### config.mk
export PLATFORM = ihp-sg13g2
export DESIGN_NAME = lgn_frame_sequencer
export DESIGN_NICKNAME = d
export VERILOG_FILES = /design/src/rtl/lgn_frame_sequencer.sv
export SDC_FILE = /design/constraint.sdc
export NUM_CORES = 1
export LEC_CHECK = 0
export ABC_AREA = 1
export ABC_CLOCK_PERIOD_IN_PS = 1300
export BUFFER_PORTS_ARGS = -buffer_cell sg13g2_buf_2
export CORE_MARGIN = 20
export CORE_UTILIZATION = 52
export CTS_CLUSTER_SIZE = 7
export DETAILED_ROUTE_END_ITERATION = 6
export MAX_ROUTING_LAYER = Metal4
export PLACE_DENSITY = 0.77
export SLEW_MARGIN = 5
export SYNTH_ARGS = -nofsm -noshare
export SYNTH_HDL_FRONTEND = slang
export SYNTH_SLANG_ARGS = --single-unit
### constraint.sdc
create_clock -name clk -period 1.3 [get_ports clk]
set_input_delay 0.13 -clock clk [delete_from_list [all_inputs] [get_ports clk]]
set_output_delay 0.13 -clock clk [all_outputs]
set_load 0.1 [all_outputs]
### src/rtl/lgn_frame_sequencer.sv
`default_nettype none
// ============================================================================
// Module      : lgn_frame_sequencer
// Description : Streams one bit-packed image into the LGN core, waits out the
//               core pipeline and captures the class index / score.
// Revision    : 1.0 - initial release
// ============================================================================
module lgn_frame_sequencer #(
  parameter int IMG_BYTES = 98,
  parameter int LATENCY   = 16,
  parameter int CNT_W     = 8
) (
  input  logic       clk,
  input  logic       rst,
  input  logic       start,
  input  logic       abort,
  input  logic [7:0] s_data,
  input  logic       s_valid,
  output logic       s_ready,
  output logic [7:0] core_ui_in,
  output logic       core_load,
  input  logic [3:0] core_index,
  input  logic [7:0] core_value,
  output logic       busy,
  output logic       res_valid,
  output logic [3:0] res_index,
  output logic [7:0] res_value,
  output logic [7:0] frames_done
);

  localparam int             c_LAT_W     = (LATENCY > 1) ? $clog2(LATENCY) : 1;
  localparam logic [CNT_W-1:0]   c_BYTE_LAST = CNT_W'(IMG_BYTES - 1);
  localparam logic [c_LAT_W-1:0] c_LAT_LAST  = c_LAT_W'(LATENCY - 1);

  typedef enum logic [1:0] {
    ST_IDLE = 2'd0,
    ST_LOAD = 2'd1,
    ST_WAIT = 2'd2,
    ST_DONE = 2'd3
  } state_t;

  state_t             r_state;
  state_t             w_state_nx;
  logic [CNT_W-1:0]   r_byte_cnt;
  logic [c_LAT_W-1:0] r_lat_cnt;
  logic [7:0]         r_core_ui_in;
  logic               r_core_load;
  logic               r_busy;
  logic               r_res_valid;
  logic [3:0]         r_res_index;
  logic [7:0]         r_res_value;
  logic [7:0]         r_frames_done;
  logic               w_handshake;
  logic               w_accept;
  logic               w_capture;

  assign s_ready     = (r_state == ST_LOAD);
  assign w_handshake = s_ready && s_valid;
  // A byte taken in the same cycle as abort is discarded with the frame.
  assign w_accept    = w_handshake && !abort;
  assign w_capture   = (r_state == ST_DONE) && !abort;

  always_comb begin
    w_state_nx = r_state;
    if (abort) begin
      w_state_nx = ST_IDLE;
    end else begin
      case (r_state)
        ST_IDLE: if (start) w_state_nx = ST_LOAD;
        ST_LOAD: if (w_handshake && (r_byte_cnt == c_BYTE_LAST)) w_state_nx = ST_WAIT;
        ST_WAIT: if (r_lat_cnt == c_LAT_LAST) w_state_nx = ST_DONE;
        ST_DONE: w_state_nx = ST_IDLE;
        default: w_state_nx = ST_IDLE;
      endcase
    end
  end

  always_ff @(posedge clk or posedge rst) begin
    if (rst) begin
      r_state       <= ST_IDLE;
      r_byte_cnt    <= '0;
      r_lat_cnt     <= '0;
      r_core_ui_in  <= '0;
      r_core_load   <= 1'b0;
      r_busy        <= 1'b0;
      r_res_valid   <= 1'b0;
      r_res_index   <= '0;
      r_res_value   <= '0;
      r_frames_done <= '0;
    end else begin
      r_state     <= w_state_nx;
      r_busy      <= (w_state_nx == ST_LOAD) || (w_state_nx == ST_WAIT);
      r_core_load <= w_accept;
      r_res_valid <= w_capture;

      if (w_accept) r_core_ui_in <= s_data;

      if (abort || (r_state != ST_LOAD) || (w_accept && (r_byte_cnt == c_BYTE_LAST)))
        r_byte_cnt <= '0;
      else if (w_accept)
        r_byte_cnt <= r_byte_cnt + 1'b1;

      // Counts from the final load-pulse cycle, which is the first WAIT cycle.
      if (!abort && (r_state == ST_WAIT))
        r_lat_cnt <= r_lat_cnt + 1'b1;
      else
        r_lat_cnt <= '0;

      if (w_capture) begin
        r_res_index   <= core_index;
        r_res_value   <= core_value;
        r_frames_done <= r_frames_done + 8'd1;
      end
    end
  end

  assign core_ui_in  = r_core_ui_in;
  assign core_load   = r_core_load;
  assign busy        = r_busy;
  assign res_valid   = r_res_valid;
  assign res_index   = r_res_index;
  assign res_value   = r_res_value;
  assign frames_done = r_frames_done;

endmodule
`default_nettype wire

==> results of run 1 <==
==> worst max-delay path, cell delays in order (launching register included) <==
cell and delay, ns:
dfrbpq_1 0.24, inv_4 0.04, nand3_1 0.10, nor2_1 0.18, buf_1 0.24, mux2_1 0.20
==> layout make-up <==
type / count / share of cell area [%]
flip-flops and latches: 45 / 51.4
clock buffers: 9 / 3.05
inverters: 19 / 2.58
repair buffers: 68 / 14.5
clock inverters: 3 / 0.381
multi-input cells: 111 / 28.1
==> state kept, by name (all words and copies together), names as in the netlist <==
| name | cells |
|---|---|
| frames_done | 8 |
| r_lat_cnt | 4 |
| r_byte_cnt | 8 |
| res_index | 4 |
| res_value | 8 |
| res_valid | 1 |
| core_load | 1 |
| busy | 1 |
| r_state | 2 |
| core_ui_in | 8 |
==> metal layers <==
metal   up-vias  share of wire (%)  global-route usage [%]  wire length, um
Metal1      764                  -                       -                -
Metal5        -                  0                       -                0
Metal4        0               0.82                       0               49
Metal3       12                 47                    9.64             2830
Metal2      607                 52                    13.8             3090
==> cell usage in the layout (no fill, tap or decap), types with 2 or more instances in the layout <==
master    count
inv_1        20
nor2_2        4
nand2_1      25
nor3_2        2
nor2_1       17
dfrbpq_1     45
a21oi_1       4
buf_4         9
buf_2        62
xor2_1        2
xnor2_1       4
nand2_2       4
mux2_1       20
nand4_1       2
o21ai_1       2
a221oi_1      2
buf_1         5
nand3_1      11
nand2b_1      2
nor3_1        5
nor2b_1       2
==> synthesized netlist by cell type (all sizes together) <==
| cell type | n | share of area, % |
|---|---|---|
| dfrbpq | 45 | 61 |
| nand2 | 29 | 6.3 |
| nor2 | 21 | 4.6 |
| mux2 | 20 | 10 |
| inv | 19 | 3.1 |
| nand3 | 11 | 2.8 |
| nor3 | 7 | 2.2 |
| a21oi | 5 | 1.4 |
| xnor2 | 4 | 1.6 |
| buf | 3 | 2.0 |
| nand2b | 3 | 0.91 |
| nor2b | 3 | 0.86 |
| a221oi | 2 | 0.81 |
| nand4 | 2 | 0.61 |
| o21ai | 2 | 0.51 |
| xor2 | 2 | 0.81 |
==> where the power goes <==
part / total (mW) / switching [mW] / internal (mW)
sequential: 2.04 / 0.0372 / 2.00
combinational: 0.622 / 0.480 / 0.142
clock: 0.549 / 0.288 / 0.261
==> per-stage QoR <==
step / worst slack [ns] / hold WS, ns / total power, mW
4_1_cts: 0.165 / 0.0633 / 3.24
3_5_place_dp: 0.179 / 0.268 / 2.69
5_1_grt: 0.0807 / 0.0659 / 3.31
6_report: 0.183 / 0.0694 / 3.21
2_1_floorplan: 0.146 / 0.213 / 2.55
3_3_place_gp: 0.214 / 0.263 / 2.69
==> cell families after synthesis <==
| family | after synthesis | share of synthesized area, % |
|---|---|---|
| simple gates | 76 | 18.2 |
| xor+xnor | 6 | 2.43 |
| mux | 20 | 10.1 |
| buf+inv | 22 | 5.06 |
| compound gates | 9 | 2.73 |
| flops | 45 | 61.5 |
==> final timing paths <==
path,from,to,slack (ns),cells past startpoint
worst min-delay path,s_valid,r_byte_cnt[5],0.07,2
worst max-delay path,r_state[1],core_ui_in[1],0.18,5
min in group asynchronous,rst,core_ui_in[3],0.23,2
max in group asynchronous,rst,frames_done[7],0.71,4
worst max register to register,r_state[1],core_ui_in[1],0.18,5
worst min register to register,r_lat_cnt[0],r_lat_cnt[0],0.28,1
==> impl_metrics.json, run 1 <==
{
  "status": "finished clean",
  "post_cts_resized": 0,
  "ys_types": 24,
  "start_util_pct": 54.7,
  "first_pass_iters": 4,
  "dp_hpwl_um": 4870,
  "die_x_um": 123,
  "synth_area_mm2": 0.00359,
  "nets": 279,
  "clock_skew_ns": 0.00346,
  "crit_required_ns": 1.41,
  "nFillCells": 322,
  "critPathMaxFanout": 8,
  "worst_ep_arrival_time_ns": 1.23,
  "p_leak_nw": 167,
  "hold_class": "in2reg",
  "critPathLaunchType": "register",
  "grt_pass1_wl_um": 9700,
  "final_cell_area_mm2": 0.00429,
  "placed_cells": 243,
  "clk_pin_slew_worst_paths_ns": 0.05,
  "syn_nets": 203,
  "wire_per_inst_um": 23.4,
  "postCtsHoldBufs": 0,
  "cts_sinks": 45,
  "clk_latency_ns": 0.23,
  "ys_seq_area_share_pct": 61.5,
  "route.detailed.drc": 0,
  "grt_setup_unrepaired": "no",
  "die_h_um": 123,
  "yosysWarnings": 1,
  "placed_cell_area_mm2": 0.00414,
  "ys_ff_latch": 45,
  "grt.overflow.total": 0,
  "fin_crit_sh_pct": 85.9,
  "cts_made_buffers": 9,
  "drive_gt1_share_pct": 34.1,
  "htree_levels": 3,
  "die_area_mm2": 0.0151,
  "cp-end-kind": "register",
  "clockRootBuffer": "buf_4",
  "slew_headroom_pct": 90.9,
  "diodes": 0,
  "ant_nets": 0,
  "antenna_found_initial": 0,
  "drv_slew": 0,
  "crit_type": "reg2reg",
  "finalNonFillerCells": 255,
  "setup_tns_ns": 0,
  "area_delta_synth_final_pct": 19.6,
  "cts_tree": "done",
  "multi_input_area_mm2": 0.00120,
  "num_rows": 21,
  "drv_fanout": 0,
  "worst_pin_slew_ns": 0.228,
  "grt_usage_pct": 8.00,
  "final-hold-violation-count": 0,
  "cts_setup_buffers": 0,
  "io-pin-count": 57,
  "clock.fmax_mhz": 896,
  "power.density_mw_per_mm2": 749,
  "cts.path.max_buffers": 2,
  "finalSetupViolCount": 0,
  "min_period_ns": 1.12,
  "vias_per_cell": 5.42,
  "peakVddDrop_mv": 3.11,
  "final-seq-area_mm2": 0.00220,
  "drv_cap": 0,
  "syn_inst": 178,
  "portBuffers": 56,
  "syn_avg_cell_area_um2": 20.1,
  "coreArea_mm2": 0.00655,
  "via_count": 1383,
  "grt_start_max_net_pins": 9,
  "postLayoutCoreUtil_pct": 65.4,
  "nWellTaps": 0,
  "grt_pass1_vias": 1556,
  "gp_congestion": 0.746,
  "routed_wirelength_um": 5960,
  "first_iter_violations": 45
}
Note: power is estimated with default switching activity, not from simulation.
==> inputs of run 2 (changes only) <==
- RECOVER_POWER: unset -> 100
==> impl_metrics.json, run 2 (synthesized netlist as in run 1, its figures left out) <==
{
  "status": "finished clean",
  "clock_skew_ns": 0.00518,
  "postCtsHoldBufs": 0,
  "die_h_um": 123,
  "routed_wirelength_um": 5930,
  "dpl_worst_slack_ns": 0.179,
  "cts_setup_buffers": 0,
  "peakVddDrop_mv": 3.39,
  "slew_headroom_pct": 82.6,
  "cts_tree": "done",
  "wl_metal2_um": 3070,
  "first_iter_violations": 55,
  "vias_per_cell": 5.40,
  "setup_tns_ns": 0,
  "path_cells": "inv_4, nor3_2, buf_1, buf_8, mux2_1",
  "post_cts_resized": 0,
  "wire_per_inst_um": 23.2,
  "power.density_mw_per_mm2": 758,
  "metal4_wirelength_um": 69,
  "drv_slew": 0,
  "nets": 279,
  "crit_required_ns": 1.41,
  "hold_class": "in2reg",
  "final-hold-violation-count": 0,
  "grt_pass1_vias": 1556,
  "first_pass_iters": 4,
  "crit_type": "reg2reg",
  "critPathMaxFanout": 7,
  "portBuffers": 56,
  "cp-end-kind": "register",
  "coreArea_mm2": 0.00655,
  "mostFrequentLayoutCell": "dfrbpq_1",
  "htree_levels": 3,
  "grt.overflow.total": 0,
  "drive_gt1_share_pct": 17.3,
  "clockRootBuffer": "buf_4",
  "placed_cell_area_mm2": 0.00414,
  "dp_hpwl_um": 4870,
  "via_count": 1377,
  "worst_pin_slew_ns": 0.437,
  "die_x_um": 123,
  "p_leak_nw": 169,
  "area_delta_synth_final_pct": 17.0,
  "finalNonFillerCells": 255,
  "grt_start_max_net_pins": 9,
  "grt_usage_pct": 8.00,
  "postLayoutCoreUtil_pct": 64.0,
  "num_rows": 21,
  "nWellTaps": 0,
  "die_area_mm2": 0.0151,
  "cpMaxStageDelayCell": "dfrbpq_1",
  "layout_common_cells": "45 x dfrbpq_1, 43 x buf_1, 27 x nand2_1",
  "io-pin-count": 57,
  "clock.fmax_mhz": 894,
  "final_cell_area_mm2": 0.00419,
  "cts.path.max_buffers": 2,
  "wl_metal3_um": 2790,
  "gp_congestion": 0.746,
  "worst_ep_arrival_time_ns": 1.23,
  "drv_cap": 0,
  "placed_cells": 243,
  "ant_nets": 0,
  "min_period_ns": 1.12,
  "setup_ws_ns": 0.182,
  "start_util_pct": 54.7,
  "cts_sinks": 45,
  "cts_made_buffers": 9,
  "slowest_delay_ns": 0.25,
  "fin_crit_sh_pct": 86.0,
  "clk_pin_slew_worst_paths_ns": 0.05,
  "drv_fanout": 0,
  "clk_latency_ns": 0.23,
  "grt_pass1_wl_um": 9700,
  "route.detailed.drc": 0,
  "finalSetupViolCount": 0,
  "antenna_found_initial": 0,
  "critPathLaunchType": "register",
  "grt_setup_unrepaired": "no",
  "diodes": 0
}
[run 2: cell count changes in the layout (fill, tap and decap cells not counted), moves of 2 or more]
cell     delta
buf_1      +38
buf_2      -38
nand2_1     +2
nand2_2     -2
[run 2: through the flow]
step	power, mW	hold WS, ns
6_report	3.18	0.0731
5_1_grt	3.28	0.0683
4_1_cts	3.24	0.0633
3_5_place_dp	2.69	0.268
3_3_place_gp	2.69	0.263
2_1_floorplan	2.55	0.213
[run 2: final cells by class]
cell class | count | area, um^2
Clock buffer | 9 | 131
Clock inverter | 3 | 16.3
Sequential cell | 45 | 2200
Fill cell | 339 | 2360
Multi-Input combinational cell | 111 | 1180
Timing Repair Buffer | 68 | 553
Inverter | 19 | 111
[run 2: where the power goes]
part           internal (mW)  switching, mW
logic                  0.113          0.479
registers               2.00         0.0362
clock network          0.261          0.286
total                   2.38          0.801
[run 2: routing by layer]
metal   GRT usage, %  part of all wire (%)  up-vias
Metal4             0                   1.2        0
Metal3          9.64                    47       14
Metal1             -                     -      765
Metal2          13.8                    52      598
Metal5             -                     0        -
[run 2: final timing paths]
| path | from | end | slack (ns) | cells past startpoint |
|---|---|---|---|---|
| min in group asynchronous | rst | core_ui_in[3] | 0.23 | 2 |
| max in group asynchronous | rst | frames_done[7] | 0.56 | 4 |
| min reg2reg | r_lat_cnt[0] | r_lat_cnt[0] | 0.28 | 1 |
| max | r_state[1] | res_value[1] | 0.18 | 5 |
| max reg2reg | r_state[1] | res_value[1] | 0.18 | 5 |
| min | s_valid | r_byte_cnt[5] | 0.07 | 2 |
[run 2: worst max-delay path: cells and delay by family (launching register included)]
family | cells | cell delay, ns
buffers and inverters | 3 | 0.43
muxes | 1 | 0.16
DFF | 1 | 0.25
and+or+nand+nor | 1 | 0.16
==> inputs of run 3 (changes only) <==
- REMOVE_ABC_BUFFERS: unset -> 1
==> impl_metrics.json, run 3 (synthesized netlist as in run 1, its figures left out) <==
{
  "drv_fanout": 0,
  "clock_skew_ns": 0.00561,
  "placed_cells": 243,
  "clk_latency_ns": 0.22,
  "finalSetupViolCount": 0,
  "cp-end-kind": "output port",
  "hold_class": "in2reg",
  "htree_levels": 3,
  "p_leak_nw": 169,
  "wire_per_inst_um": 23.5,
  "cts_setup_buffers": 0,
  "coreArea_mm2": 0.00655,
  "first_pass_iters": 4,
  "cts_sinks": 45,
  "die_area_mm2": 0.0151,
  "grtUsagemetal3_pct": 8.86,
  "first_iter_violations": 76,
  "clock.fmax_mhz": 912,
  "critPathMaxFanout": 3,
  "grt_pass1_wl_um": 9500,
  "status": "finished clean",
  "routed_wirelength_um": 6000,
  "drive_gt1_share_pct": 15.7,
  "peakVddDrop_mv": 2.48,
  "fin_crit_sh_pct": 84.3,
  "num_rows": 21,
  "critPathLaunchType": "register",
  "setup.worst_path.start": "r_state[0]",
  "die_x_um": 123,
  "grt_start_max_net_pins": 9,
  "via_count": 1418,
  "ant_nets": 0,
  "route.detailed.drc": 0,
  "vias_per_cell": 5.56,
  "min_period_ns": 1.10,
  "wl_metal2_um": 3250,
  "worst_pin_slew_ns": 0.442,
  "antenna_found_initial": 0,
  "clk_pin_slew_worst_paths_ns": 0.05,
  "finalNonFillerCells": 255,
  "power.density_mw_per_mm2": 765,
  "start_util_pct": 54.7,
  "die_h_um": 123,
  "cts_made_buffers": 9,
  "post_cts_resized": 0,
  "worstReg2RegStart": "r_state[1]",
  "mostFrequentLayoutCell": "dfrbpq_1",
  "grt_use_metal2_pct": 14.5,
  "layout_common_cells": "45 x dfrbpq_1, 44 x buf_1, 26 x nand2_1",
  "grt.overflow.total": 0,
  "io-pin-count": 57,
  "nets": 279,
  "diodes": 0,
  "drv_slew": 0,
  "dpl_worst_slack_ns": 0.275,
  "metal4_wirelength_um": 38,
  "clockRootBuffer": "buf_4",
  "final-hold-violation-count": 0,
  "gp_congestion": 0.676,
  "crit_type": "reg2out",
  "nWellTaps": 0,
  "postCtsHoldBufs": 0,
  "area_delta_synth_final_pct": 16.2,
  "portBuffers": 56,
  "grt_usage_pct": 7.90,
  "cts.path.max_buffers": 2,
  "wl_metal3_um": 2710,
  "grt_setup_unrepaired": "no",
  "crit_required_ns": 1.17,
  "cts_tree": "done",
  "worst_ep_arrival_time_ns": 0.97,
  "setup_ws_ns": 0.204,
  "slew_headroom_pct": 82.4,
  "grt_use_metal4_pct": 0,
  "grt_busiest_layer": "Metal2",
  "drv_cap": 0,
  "min_from": "s_valid",
  "grt_pass1_vias": 1548,
  "dp_hpwl_um": 4850
}
[run 3: final timing paths]
check                      cells past startpoint        endpoint  slack [ns]
setup / recovery                               3         s_ready        0.20
min in group asynchronous                      2   core_ui_in[1]        0.24
hold / removal                                 2   r_byte_cnt[5]        0.09
setup reg to reg                               6  frames_done[7]        0.25
max in group asynchronous                      4    r_lat_cnt[3]        0.54
hold reg to reg                                1    r_lat_cnt[0]        0.27
[run 3: report_power, final]
group	internal (mW)	switching, mW
logic	0.113	0.484
clock network	0.261	0.294
registers	2.00	0.0356
total	2.38	0.813
[run 3: layout make-up]
type / instances / area (um^2)
Inverter: 19 / 105
Fill cell: 344 / 2390
Clock buffer: 9 / 131
Sequential cell: 45 / 2200
Timing Repair Buffer: 68 / 537
Multi-Input combinational cell: 111 / 1170
Clock inverter: 3 / 16.3
[run 3: worst max-delay path, cell delays in order, from the launching register on]
cell and delay [ns]:
dfrbpq_1 0.20, inv_1 0.06, nor2_1 0.10, buf_1 0.38
[run 3: stage by stage]
stage / setup TNS [ns] / utilization, % / power [mW] / area, um^2 / hold WS [ns]
finish: 0 / 63.6 / 3.19 / 4170 / 0.0915
global route: 0 / 63.6 / 3.29 / 4170 / 0.0705
CTS: 0 / 65.3 / 3.24 / 4280 / 0.0811
detailed placement: 0 / 63.0 / 2.69 / 4130 / 0.264
global placement: 0 / 63.0 / 2.69 / 4130 / 0.264
floorplan: -1.32 / - / 2.54 / 3510 / 0.213
[run 3: per-layer routing]
metal	part of all wire, %	vias up
Metal1	-	772
Metal3	45	10
Metal2	54	636
Metal5	0	-
Metal4	0.63	0
